File: config.mk
export PLATFORM = ihp-sg13g2
export DESIGN_NAME = inst_fetch_unit
export DESIGN_NICKNAME = d
export VERILOG_FILES = /design/src/rtl/inst_fetch_unit.sv
export SDC_FILE = /design/constraint.sdc
export NUM_CORES = 1
export LEC_CHECK = 0
export BUFFER_PORTS_ARGS = -buffer_cell sg13g2_buf_2
export CORE_UTILIZATION = 58
export CTS_BUF_LIST = sg13g2_buf_8
export DETAILED_ROUTE_END_ITERATION = 8
export GPL_TIMING_DRIVEN = 0
export PLACE_DENSITY = 0.95
export SETUP_SLACK_MARGIN = 0.4
export SLEW_MARGIN = 10
export SYNTH_ARGS = -nofsm -noshare
export SYNTH_HDL_FRONTEND = slang
export SYNTH_SLANG_ARGS = --single-unit
File: constraint.sdc
create_clock -name clk -period 2.6 [get_ports clk]
set_input_delay 0 -clock clk [delete_from_list [all_inputs] [get_ports clk]]
set_output_delay 0 -clock clk [all_outputs]
set_load 0.005 [all_outputs]
File: src/rtl/inst_fetch_unit.sv
// Instruction fetch stage: drives the fetch address, captures the returned word
// into a valid/ready IF/ID slot, and handles redirect, misaligned-target trap and ebreak halt.
module inst_fetch_unit #(
    parameter logic [31:0] RESET_PC     = 32'h0000_0000,
    parameter logic [31:0] NOP_INSTR    = 32'h0000_0013,
    parameter logic [31:0] EBREAK_INSTR = 32'h0010_0073
) (
    input  logic        clk,
    input  logic        rst,
    output logic [31:0] Pc_out,
    input  logic [31:0] Instruction,
    input  logic        redirect_valid,
    input  logic [31:0] redirect_pc,
    output logic        if_valid,
    input  logic        if_ready,
    output logic [31:0] if_instr,
    output logic [31:0] if_pc,
    output logic        misalign_err,
    output logic        halted
);

    typedef enum logic [1:0] {
        BOOT = 2'd0,
        RUN  = 2'd1,
        HALT = 2'd2
    } state_t;

    state_t      state;
    state_t      state_next;
    logic [31:0] pc;
    logic [31:0] pc_next;
    logic [31:0] slot_instr;
    logic [31:0] slot_instr_next;
    logic [31:0] slot_pc;
    logic [31:0] slot_pc_next;
    logic        slot_valid;
    logic        slot_valid_next;
    logic        err;
    logic        err_next;
    logic        transfer;
    logic        slot_free;

    assign transfer  = slot_valid & if_ready;
    assign slot_free = ~slot_valid | transfer;

    always_ff @(posedge clk) begin
        if (rst) begin
            state      <= BOOT;
            pc         <= RESET_PC;
            slot_instr <= NOP_INSTR;
            slot_pc    <= 32'h0000_0000;
            slot_valid <= 1'b0;
            err        <= 1'b0;
        end else begin
            state      <= state_next;
            pc         <= pc_next;
            slot_instr <= slot_instr_next;
            slot_pc    <= slot_pc_next;
            slot_valid <= slot_valid_next;
            err        <= err_next;
        end
    end

    // Redirect outranks both stall and capture; the word at the old address is dropped.
    always_comb begin
        state_next      = state;
        pc_next         = pc;
        slot_instr_next = slot_instr;
        slot_pc_next    = slot_pc;
        slot_valid_next = slot_valid;
        err_next        = err;

        case (state)
            BOOT, RUN: begin
                if (redirect_valid) begin
                    slot_valid_next = 1'b0;
                    slot_instr_next = NOP_INSTR;
                    pc_next         = redirect_pc;
                    if (redirect_pc[1:0] != 2'b00) begin
                        err_next   = 1'b1;
                        state_next = HALT;
                    end else begin
                        state_next = RUN;
                    end
                end else if (state == BOOT) begin
                    state_next = RUN;
                end else if (slot_free) begin
                    slot_instr_next = Instruction;
                    slot_pc_next    = pc;
                    slot_valid_next = 1'b1;
                    if (Instruction == EBREAK_INSTR) begin
                        state_next = HALT;
                    end else begin
                        pc_next = pc + 32'd4;
                    end
                end
            end
            HALT: begin
                // Only the pending slot drains; fetch and redirect stay frozen.
                if (transfer) begin
                    slot_valid_next = 1'b0;
                    slot_instr_next = NOP_INSTR;
                end
            end
            default: begin
                state_next = BOOT;
            end
        endcase
    end

    assign Pc_out       = pc;
    assign if_valid     = slot_valid;
    assign if_instr     = slot_instr;
    assign if_pc        = slot_pc;
    assign misalign_err = err;
    assign halted       = (state == HALT);

endmodule

# Word level (Yosys, flattened, before mapping)

Cells that the tools add are included.

Flip-flop bits (word level): 100
Bits of input ports: 68
Word-level logic and storage cells: 53
Output and inout bits: 99

Reductions and logical operators: 10
Muxes and demuxes: 20
$add $sub $neg: 1
Eq/ne operators: 10
Bitwise gates (word level): 6

Operators with widths:

| cell                  | count |
|---|---|
| $mux 32               | 8 |
| $pmux 32 s2           | 1 |
| $add 32x3->32 const B | 1 |
| $eq 32x21->1 const B  | 1 |
| $reduce_and 4->1      | 3 |
| $mux 2                | 5 |
| $ne 4x4->1 const B    | 2 |
| $ne 3x3->1 const B    | 2 |
| $reduce_and 3->1      | 2 |
| $reduce_bool 2->1     | 3 |
| $mux 1                | 4 |
| $ne 2x2->1 const B    | 2 |
| $not 1->1             | 4 |
| $pmux 2 s2            | 1 |
| $eq 2x1->1 const B    | 1 |
| $eq 2x2->1 const B    | 1 |
| $logic_not 2->1       | 1 |
| $ne 2x1->1 const B    | 1 |
| $pmux 1 s2            | 1 |
| $reduce_or 2->1       | 1 |
| $and 1x1->1           | 1 |
| $or 1x1->1            | 1 |

# Depth between registers and ports, before layout

Gate-level depths: netlist of the first run.

Depth in word-level cells: 6
Gate-level depth with buffers: 9
Gate-level depth less buffers: 6

# Worst setup path after synthesis of the first run

Ideal clock, no wire load.

Path kind: register to register
Start point: reg pc[4], in the netlist Pc_out[4]
End point: reg pc[25], in the netlist Pc_out[25]
Setup time: 138 ps
Required time: 2462 ps
Setup slack: 1211 ps
Data arrival time: 1251 ps
Cell stages (with the launch flop): 10
Buffers on the path: 3
Clock period less this slack: 1389 ps
Path through: dfrbpq_1 -> buf_8 -> and4_2 -> and4_1 -> buf_8 -> and3_1 -> buf_8 -> and4_1 -> o21ai_1 -> a221oi_1

Word-level cells in the longest chain between the ends: 5

Ends and longest elaborated chain:

| element                | line | RTL |
|---|---|---|
| start, declared        | 30   | `logic [31:0] pc;` |
| start signal, assigned | 56   | `pc <= pc_next;` |
| $add 32x3->32          | 94   | `pc_next = pc + 32'd4;` |
| $mux 32                | 91   | `if (Instruction == EBREAK_INSTR) begin` |
| $mux 32                | 87   | `end else if (slot_free) begin` |
| $mux 32                | 85   | `end else if (state == BOOT) begin` |
| $mux 32                | 75   | `if (redirect_valid) begin` |

No other way between the ends. The select of a mux whose other input is x is not followed.
A chain may end at the register's enable or synchronous reset.

# Final worst setup path of the first run

Start point: in Instruction[23]
End point: reg pc[21], in the netlist Pc_out[21]

Word-level cells in the longest chain between the ends: 3

Ends and longest elaborated chain:

| element                           | line | RTL |
|---|---|---|
| start, declared                   | 11   | `input logic [31:0] Instruction,` |
| $eq 32x21->1                      | 91   |  |
| $ne 2x2->1 (no source line)       | n/a  |  |
| $reduce_and 4->1 (no source line) | n/a  |  |

No other way between the ends.

==> results.tsv, run 1 <==
metric	value	unit
die_y	163	um
r2r_slack	0.81	ns
rsz0062_at_grt	no	
worstPathCellList	dlygate4sd3_1, buf_2, or4_1, nor4_2, nand4_1, buf_4, buf_1, a21o_1, buf_8, buf_8, buf_1, a221oi_1	
start_kind	input pin	
cts_resized	0	
clock_sinks	100	
antenna_found_initial	0	
via_count	6040	
slowest_delay	0.37	ns
muxShareOfSynthArea	0.191	%
synth_seq_cells	100	
synth-compound-area-share	16.0	%
period_minus_slack	1.95	ns
io_buffers	165	
pin_count	167	
grt_max_degree	17	
critPathSlowestCell	dlygate4sd3_1	
min_from	redirect_pc[13]	
cts_root_buf	buf_8	
irDropWorstVdd	0.00449	V
viasPerCell	6.26	
first_pass_iters	5	
grt_first_pass_wirelength	43400	um
ys_seq_area_share	51.6	%
grt_overflow	0	
regToRegStartpoint	state[1]	
synth_comb_area_leader	simple AND/OR/NAND/NOR gates	
p_per_area	266	nW/um^2
groute.layer.metal3.usage	20.1	%
synthXorXnorAreaFrac	0	%
grt_use_metal2	38.8	%
hp-class	input pin to flip-flop	
swShare	19.2	%
top_usage_layer	Metal2	
grt_usage	14.7	%
drv_slew	0	
syn_to_final_growth	37.8	%
ctsLongestPathBuffers	2	
status	finished with violations	
fin_worst_skew	0.00945	ns
cp_data_arrival_time	2.03	ns
tightest_slew	0.327	ns
intPower	2.81	mW
slew_headroom	87.0	%
ctsHtreeMaxLevel	4	
drive_gt1_share	21.1	%
pwr-share-comb	11.2	%
hold_viol	1	
nWellTaps	0	
antenna_left	0	
holdWs	-0.000846	ns
max_freq	512	MHz
crit_path_start	Instruction[23]	
cts_buffers	17	
pwr-share-clk	25.9	%
tritoncts	done	
antenna_cells	0	
drc	0	
grt_use_metal4	2.57	%
syn_inst	595	
path_class	input pin to flip-flop	
cp_top_family	buffers and inverters	
drv_fanout	1	
yosysUniqueCellTypes	31	
failed_checks	negative hold slack, max-fanout violations	
cp-end-kind	flip-flop	
fin_nets	1023	
synth-simple-area-share	24.7	%
syn_area_per_cell	16.0	sq um
path_buf_inv	7	
required	2.68	ns
drv_cap	0	
yosys_warnings	1	
min_period_over_period	75.1	%
core	15900	sq um
leakagePower	282	nW
setup_tns	0	ns
start_util	59.6	%
die_w	163	um
stdcell_area	13100	sq um
path_clk_slew	0.03	ns
grt_pass1_vias	5868	
avgRoutedWirePerCell	29.7	um
syn_area	9500	sq um
placed_cell_area	12000	sq um
finalSetupViolCount	0	
ys.flop_type	dfrbpq_1	
dp_hpwl	21300	um
die_area	26600	sq um
p_total	3.48	mW
crit_fanout	8	
seqPwrFrac	63.0	%
num_rows	33	
drtIter0Drc	747	
drt-total-wl	28700	um
clkLatencyLatePin	0.24	ns
p_sw	667	uW
place.gp.congestion	0.598	
power groups by stage:
stage | logic [mW] | clock network [mW] | registers [mW]
floorplan | 0.172 | 0 | 2.20
global placement | 0.303 | 0 | 2.21
detailed placement | 0.335 | 0 | 2.21
CTS | 0.373 | 0.898 | 2.19
global route | 0.421 | 0.968 | 2.20
finish | 0.390 | 0.900 | 2.19
state kept, by name, summed over array words and instances, names as in the netlist:
| signal | flops |
|---|---|
| Pc_out | 32 |
| if_instr | 32 |
| if_pc | 32 |
| state | 2 |
| if_valid | 1 |
| misalign_err | 1 |
cells by family after synthesis:
group,after synthesis
other cells,1
mux,1
compound gates,153
flops,100
buf+inv,69
simple gates,271
worst min-delay path: cells and delay by family:
family	cells	cell delay (ns)
buffers and inverters	1	0.05
and+or+nand+nor	2	0.11
synth_stat cells (2+ instances only):
cell,instances,share of area (%)
buf_1,39,3.0
a221oi_1,10,1.5
and4_1,7,1.1
nand2_1,85,6.5
nor2_1,60,4.6
dfrbpq_1,100,52
or2_1,3,0.29
o21ai_1,44,4.2
a21oi_1,59,5.6
nor3_1,15,1.4
a21o_1,3,0.40
nand3_1,19,1.8
inv_1,12,0.69
nand4_1,12,1.4
nor4_1,14,1.6
nand2b_1,15,1.4
buf_8,8,2.0
a22oi_1,36,4.1
buf_2,2,0.19
buf_4,7,1.1
and3_1,10,1.3
and2_1,24,2.3
nor2b_1,3,0.29
path summary, 6_finish.rpt:
path,depth (start not counted),to
min,3,Pc_out[13]
min reg2reg,2,if_pc[18]
max,12,Pc_out[21]
max reg2reg,10,Pc_out[19]
per-layer routing:
metal   share of wire (%)  wire length [um]
Metal4                 13              3790
Metal5              0.070                20
Metal3                 39             11300
Metal2                 47             13500
final cells by class:
| cell class | instances | area, sq um |
|---|---|---|
| timing repair buffer | 242 | 2410 |
| buffer | 57 | 637 |
| inverter | 12 | 65.3 |
| clock buffer | 17 | 401 |
| tie | 100 | 726 |
| sequential | 100 | 4900 |
| fill | 581 | 2840 |
| clock inverter | 12 | 65.3 |
| multi-input combinational | 425 | 3890 |
repair_timing:
| action | in CTS | in global routing |
|---|---|---|
| hold buffers | 39 | 0 |
| setup buffers | 0 | 0 |
| endpoints found under the hold margin | 39 | 0 |
cells in the final DEF, fill, tap and decap left out, types with 19 or more instances in the layout:
master	netlist	routed
o21ai_1	44	44
a22oi_1	36	36
tiehi	1	100
buf_2	2	167
nor2_1	60	60
inv_1	12	24
and2_1	24	24
nand3_1	19	19
dfrbpq_1	100	100
buf_8	8	25
a21oi_1	59	59
dlygate4sd3_1	0	39
buf_1	39	77
nand2_1	85	85
stage by stage:
| stage | std cells | hold slack, ns | utilization (%) | worst slack [ns] |
|---|---|---|---|---|
| 3_5_place_dp | 897 | 0.192 | 75.3 | 0.846 |
| 6_report | 965 | -0.000846 | 82.2 | 0.648 |
| 3_3_place_gp | 859 | 0.179 | 73.5 | 1.15 |
| 5_1_grt | 965 | 0.000116 | 82.2 | 0.588 |
| 2_1_floorplan | 694 | 0.106 | - | 1.21 |
| 4_1_cts | 965 | 0.00198 | 82.2 | 0.699 |
Note: power is estimated with default switching activity, not from simulation.
==> run 2: changes to the inputs <==
ABC_AREA = 1   (was unset)
CORE_UTILIZATION = 53   (was 58)
PLACE_DENSITY = 0.92   (was 0.95)
clock period = 1.8 ns   (was 2.6 ns; I/O delays follow)
==> results.tsv, run 2 <==
metric	value	unit	change
nWellTaps	0		unchanged
die_w	163	um	about the same
cp_data_arrival_time	2.72	ns	+0.69 ns
status	finished with violations		
num_rows	33		unchanged
syn_area_per_cell	16.2	sq um	+1.3%
ctsLongestPathBuffers	2		unchanged
yosys_warnings	1		unchanged
dp_slack	-0.927	ns	-1.77 ns
irDropWorstVdd	0.00798	V	+78%
hold_viol	0		-1
crit_path_start	Pc_out[9]		
leakagePower	289	nW	+2.2%
yosysMostFrequentCell	dfrbpq_1		
viasPerCell	6.46		+3.3%
grt_first_pass_wirelength	44600	um	+2.8%
rsz0062_at_grt	yes		
cts_root_buf	buf_8		
grt_overflow	0		unchanged
grt_usage	15.3	%	+0.56 points
ys_seq_area_share	56.3	%	+4.7 points
syn_to_final_growth	52.4	%	
antenna_cells	0		unchanged
clock_sinks	100		unchanged
wl_metal2	14400	um	+6.4%
period_minus_slack	2.65	ns	
start_kind	flip-flop		
avgRoutedWirePerCell	33.7	um	+13%
path_clk_slew	0.04	ns	about the same
required	1.87	ns	-0.81 ns
grt_max_degree	17		unchanged
crit_fanout	5		-3
max_freq	378	MHz	
dr_wl_metal3	12700	um	+12%
drv_fanout	1		unchanged
cp_top_family	buffers and inverters		
antenna_left	0		unchanged
io_buffers	165		unchanged
p_total	5.39	mW	+55%
syn_inst	538		-9.6%
drv_cap	0		unchanged
slew_headroom	86.0	%	-0.94 points
fillers	510		-12%
tightest_slew	0.351	ns	+0.0235 ns
fin_nets	1054		+3.0%
place.gp.congestion	0.588		-1.7%
die_y	163	um	about the same
min_period_over_period	147	%	
start_util	54.6	%	-5.0 points
drt-total-wl	33600	um	+17%
r2r_end	Pc_out[10]		
core	15900	sq um	unchanged
yosysUniqueCellTypes	30		-3.2%
ctsHtreeMaxLevel	4		unchanged
hp-class	input pin to flip-flop		
pin_count	167		unchanged
finalSetupViolCount	32		+32
worst_hold_path.endpoint	if_instr[31]		
r2r_slack	-0.85	ns	-1.66 ns
grt_pass1_vias	5892		+0.41%
netlist.area_leader.share	56.3	%	+4.7 points
synth_area_leaders	dfrbpq_1 56%, a21oi_1 8.1%, o21ai_1 6.9%		
wl_metal4	6230	um	+65%
tritoncts	done		
holdWs	0.0383	ns	+0.0392 ns
path_buf_inv	23		+16
critPathSlowestCell	dfrbpq_2		
failed_checks	max-fanout violations, negative setup slack		
via_count	6438		+6.6%
clkLatencyLatePin	0.24	ns	about the same
holdPathStages	3		unchanged
p_per_area	406	nW/um^2	+53%
path_class	flip-flop to flip-flop		
layout_common_cells	193 x buf_2, 124 x buf_1, 100 x tiehi		
drtIter0Drc	756		+1.2%
antenna_found_initial	0		unchanged
die_area	26600	sq um	+0.20%
slowest_delay	0.22	ns	-0.15 ns
min_from	Instruction[31]		
mostFrequentLayoutCell	buf_2		
reg2reg_depth	28		+18
ys.flop_type	dfrbpq_1		
dp_hpwl	19600	um	-8.2%
syn_area	8700	sq um	-8.4%
drive_gt1_share	27.1	%	+6.0 points
cts_buffers	17		unchanged
cp-end-kind	flip-flop		
drv_slew	0		unchanged
synthTopCellsByCount	100 x dfrbpq_1, 78 x a21oi_1, 66 x o21ai_1, 65 x inv_1, 43 x nor2_1		
synth_seq_cells	100		unchanged
first_pass_iters	5		unchanged
fin_worst_skew	0.0156	ns	+0.00617 ns
regToRegStartpoint	Pc_out[9]		
finalWorstSetupSlack	-0.848	ns	-1.50 ns
drc	0		unchanged
yosys.area.top_type	dfrbpq_1		
crit_top_cell	buf_1		
## run 2: cell count changes after synthesis, moves of 7 or more
| cell | previous run | this run |
|---|---|---|
| o21ai_1 | 44 | 66 |
| buf_8 | 8 | 0 |
| a21oi_1 | 59 | 78 |
| a21o_1 | 3 | 10 |
| nand3_1 | 19 | 7 |
| and4_1 | 7 | 0 |
| and3_1 | 10 | 1 |
| nand2_1 | 85 | 40 |
| xnor2_1 | 0 | 7 |
| nor4_1 | 14 | 6 |
| nor3_1 | 15 | 4 |
| inv_1 | 12 | 65 |
| nor2_1 | 60 | 43 |
| and2_1 | 24 | 0 |
## run 2: worst max path at each step
| stage | end | slack (ns) | cells after the start |
|---|---|---|---|
| 2_1_floorplan | Pc_out[31] | -0.32 | 15 |
| 4_1_cts | Pc_out[11] | -0.37 | 26 |
| 3_3_place_gp | Pc_out[31] | -0.74 | 15 |
| 6_report | Pc_out[10] | -0.85 | 28 |
| 3_5_place_dp | Pc_out[31] | -0.93 | 15 |
| 5_1_grt | Pc_out[10] | -0.94 | 28 |
## run 2: per-layer routing
layer	global-route usage (%)	vias to the layer above	share of wire [%]
Metal3	20.6	708	38
Metal2	38.9	2974	43
Metal1	-	2716	-
Metal4	4.19	40	19
Metal5	0.0945	-	0.69
## run 2: metrics by stage
stage	area, sq um	util (%)	instances	setup TNS, ns
3_3_place_gp	10900	68.6	802	-5.48
6_report	13300	83.3	996	-13.29
3_5_place_dp	11200	70.1	836	-7.52
4_1_cts	12900	81.1	972	-4.48
5_1_grt	13300	83.3	996	-16.93
2_1_floorplan	9420	-	637	-1.83
## run 2: worst reg2reg max path: cells and delay by family (launching register included)
family / cells / stage delay, ns
buffers and inverters: 23 / 1.68
AOI/OAI and AO/OA: 2 / 0.37
and+or+nand+nor: 3 / 0.20
DFF: 1 / 0.22
## run 2: area by class of cell
| type | count | area [sq um] | share of cell area [%] |
|---|---|---|---|
| plain buffers | 37 | 279 | 2.11 |
| clock buffers | 17 | 401 | 3.02 |
| clock inverters | 12 | 65.3 | 0.493 |
| inverters | 66 | 374 | 2.82 |
| multi-input cells | 334 | 3300 | 24.9 |
| flip-flops and latches | 100 | 4910 | 37.0 |
| tie cells | 100 | 726 | 5.47 |
| repair buffers | 330 | 3210 | 24.2 |
## run 2: logic make-up after synthesis
| family | synth area share [%] |
|---|---|
| XOR/XNOR | 1.50 |
| buffers and inverters | 7.34 |
| other | 0.0834 |
| flip-flops | 56.3 |
| AO/OA/AOI/OAI | 22.0 |
| AND/OR/NAND/NOR | 12.8 |
## run 2: timing repair
| item | 4_1_cts | 5_1_grt |
|---|---|---|
| resized for setup | 34 | 40 |
| endpoints found under the setup margin | 76 | 92 |
| hold buffers | 42 | 0 |
| endpoints found under the hold margin | 42 | 0 |
| pin swaps | 14 | 19 |
| setup buffers | 65 | 24 |
## run 2: report_power, final
part / internal (mW) / switching, mW
sequential: 3.19 / 0.0880
clock: 0.710 / 0.620
combinational: 0.315 / 0.468
==> run 3: changes to the inputs <==
MAX_ROUTING_LAYER = Metal4   (was unset)
==> results.tsv, run 3 (same netlist as run 2, synthesis figures left out) <==
metric	value	unit	change
status	finished with violations		
failed_checks	max-fanout violations, negative setup slack		
drt-total-wl	33600	um	+0.18%
min_from	Instruction[31]		
antenna_found_initial	0		unchanged
hp-class	input pin to flip-flop		
cts_buffers	17		unchanged
tightest_slew	0.359	ns	+0.00850 ns
num_rows	33		unchanged
pin_count	167		unchanged
wl_metal4	6350	um	+1.9%
fin_nets	1054		unchanged
cts_root_buf	buf_8		
required	1.87	ns	about the same
slew_headroom	85.7	%	-0.34 points
worst_hold_path.endpoint	if_instr[31]		
hold_viol	0		unchanged
drv_slew	0		unchanged
max_freq	374	MHz	-1.1%
r2r_end	Pc_out[10]		
holdWs	0.0418	ns	+0.00348 ns
period_minus_slack	2.68	ns	+0.0284 ns
dp_hpwl	19600	um	unchanged
crit_fanout	5		unchanged
cp_top_family	buffers and inverters		
path_clk_slew	0.04	ns	about the same
die_w	163	um	unchanged
rsz0062_at_grt	yes		
syn_to_final_growth	52.5	%	about the same
layout_common_cells	194 x buf_2, 123 x buf_1, 100 x tiehi		
dr_wl_metal3	12900	um	+1.6%
finalWorstSetupSlack	-0.877	ns	-0.0284 ns
drv_cap	0		unchanged
core	15900	sq um	unchanged
crit_top_cell	buf_1		
avgRoutedWirePerCell	33.8	um	+0.18%
grt_max_degree	17		unchanged
regArea	4910	sq um	unchanged
ctsLongestPathBuffers	2		unchanged
fin_worst_skew	0.0109	ns	-0.00471 ns
holdPathStages	3		unchanged
clkLatencyLatePin	0.24	ns	about the same
wl_metal2	14400	um	-0.21%
via_count	6421		-0.26%
drc	0		unchanged
antenna_left	0		unchanged
finalSetupViolCount	32		unchanged
tritoncts	done		
ctsHtreeMaxLevel	4		unchanged
mostFrequentLayoutCell	buf_2		
dp_slack	-0.927	ns	unchanged
io_buffers	165		unchanged
grt_usage	21.2	%	+5.9 points
die_y	163	um	unchanged
start_util	54.6	%	unchanged
die_area	26600	sq um	unchanged
path_class	flip-flop to flip-flop		
clock_sinks	100		unchanged
min_period_over_period	149	%	+1.6 points
reg2reg_depth	28		unchanged
slowest_delay	0.23	ns	about the same
multi_input_area	3300	sq um	unchanged
grt_first_pass_wirelength	44800	um	+0.42%
grt_overflow	0		unchanged
r2r_slack	-0.88	ns	-0.03 ns
viasPerCell	6.45		-0.26%
grt_pass1_vias	5907		+0.25%
path_buf_inv	23		unchanged
cp_data_arrival_time	2.75	ns	+0.03 ns
cp-end-kind	flip-flop		
place.gp.congestion	0.739		+26%
leakagePower	289	nW	about the same
p_per_area	407	nW/um^2	+0.12%
drtIter0Drc	727		-3.8%
first_pass_iters	5		unchanged
antenna_cells	0		unchanged
crit_path_start	Pc_out[9]		
regToRegStartpoint	Pc_out[9]		
critPathSlowestCell	dfrbpq_2		
irDropWorstVdd	0.00815	V	+2.1%
drv_fanout	1		unchanged
drive_gt1_share	27.2	%	+0.10 points
fillers	509		-0.20%
nWellTaps	0		unchanged
start_kind	flip-flop		
run 3: cell count changes in the layout (fill, tap and decap cells not counted):
| cell | previous run | this run |
|---|---|---|
| buf_2 | 193 | 194 |
| buf_1 | 124 | 123 |
run 3: repair_timing:
item / in CTS / in global routing
hold endpoints to repair: 42 / 0
pin swaps: 14 / 19
setup buffers: 65 / 24
setup endpoints to repair: 76 / 92
hold buffers: 42 / 0
gates resized for setup: 34 / 41
cloned: 0 / 0
run 3: worst max-delay path by stage:
stage	end	slack [ns]	cells after the start
final	Pc_out[10]	-0.88	28
after detailed placement	Pc_out[31]	-0.93	15
after CTS	Pc_out[11]	-0.37	26
after global routing	Pc_out[10]	-0.94	28
after global placement	Pc_out[31]	-0.74	15
after floorplan	Pc_out[31]	-0.32	15
run 3: layout make-up:
class,count,area share [%]
Clock inverter,12,0.492
Buffer,37,2.11
Inverter,66,2.82
Clock buffer,17,3.02
Timing Repair Buffer,330,24.2
Sequential cell,100,37.0
Tie cell,100,5.47
Multi-Input combinational cell,334,24.9
run 3: per-stage QoR:
| step | TNS [ns] | utilization [%] | power [mW] | std cells | instance area, sq um |
|---|---|---|---|---|---|
| after global routing | -16.37 | 83.3 | 5.53 | 996 | 13300 |
| after global placement | -5.48 | 68.6 | 3.81 | 802 | 10900 |
| after CTS | -4.48 | 81.1 | 5.22 | 972 | 12900 |
| final | -13.43 | 83.3 | 5.39 | 996 | 13300 |
| after detailed placement | -7.52 | 70.1 | 3.88 | 836 | 11200 |
| after floorplan | -1.83 | - | 3.56 | 637 | 9420 |
run 3: layer usage:
metal   part of all wire, %  vias to the layer above  track usage [%]
Metal1                    -                     2724                -
Metal2                   43                     2940             39.2
Metal3                   38                      757             20.6
Metal4                   19                        0             4.14
Metal5                    0                        -                -
run 3: tightest hold or removal path: cells and delay by family:
| kind | cells | cell delay (ns) |
|---|---|---|
| AO/OA/AOI/OAI | 1 | 0.11 |
| buffers and inverters | 1 | 0.07 |
| AND/OR/NAND/NOR | 1 | 0.06 |
run 3: where the power goes:
group	internal, mW	switching, mW	total [mW]
Combinational	0.315	0.470	0.785
Sequential	3.18	0.0883	3.27
Clock	0.710	0.624	1.33
Total	4.21	1.18	5.39
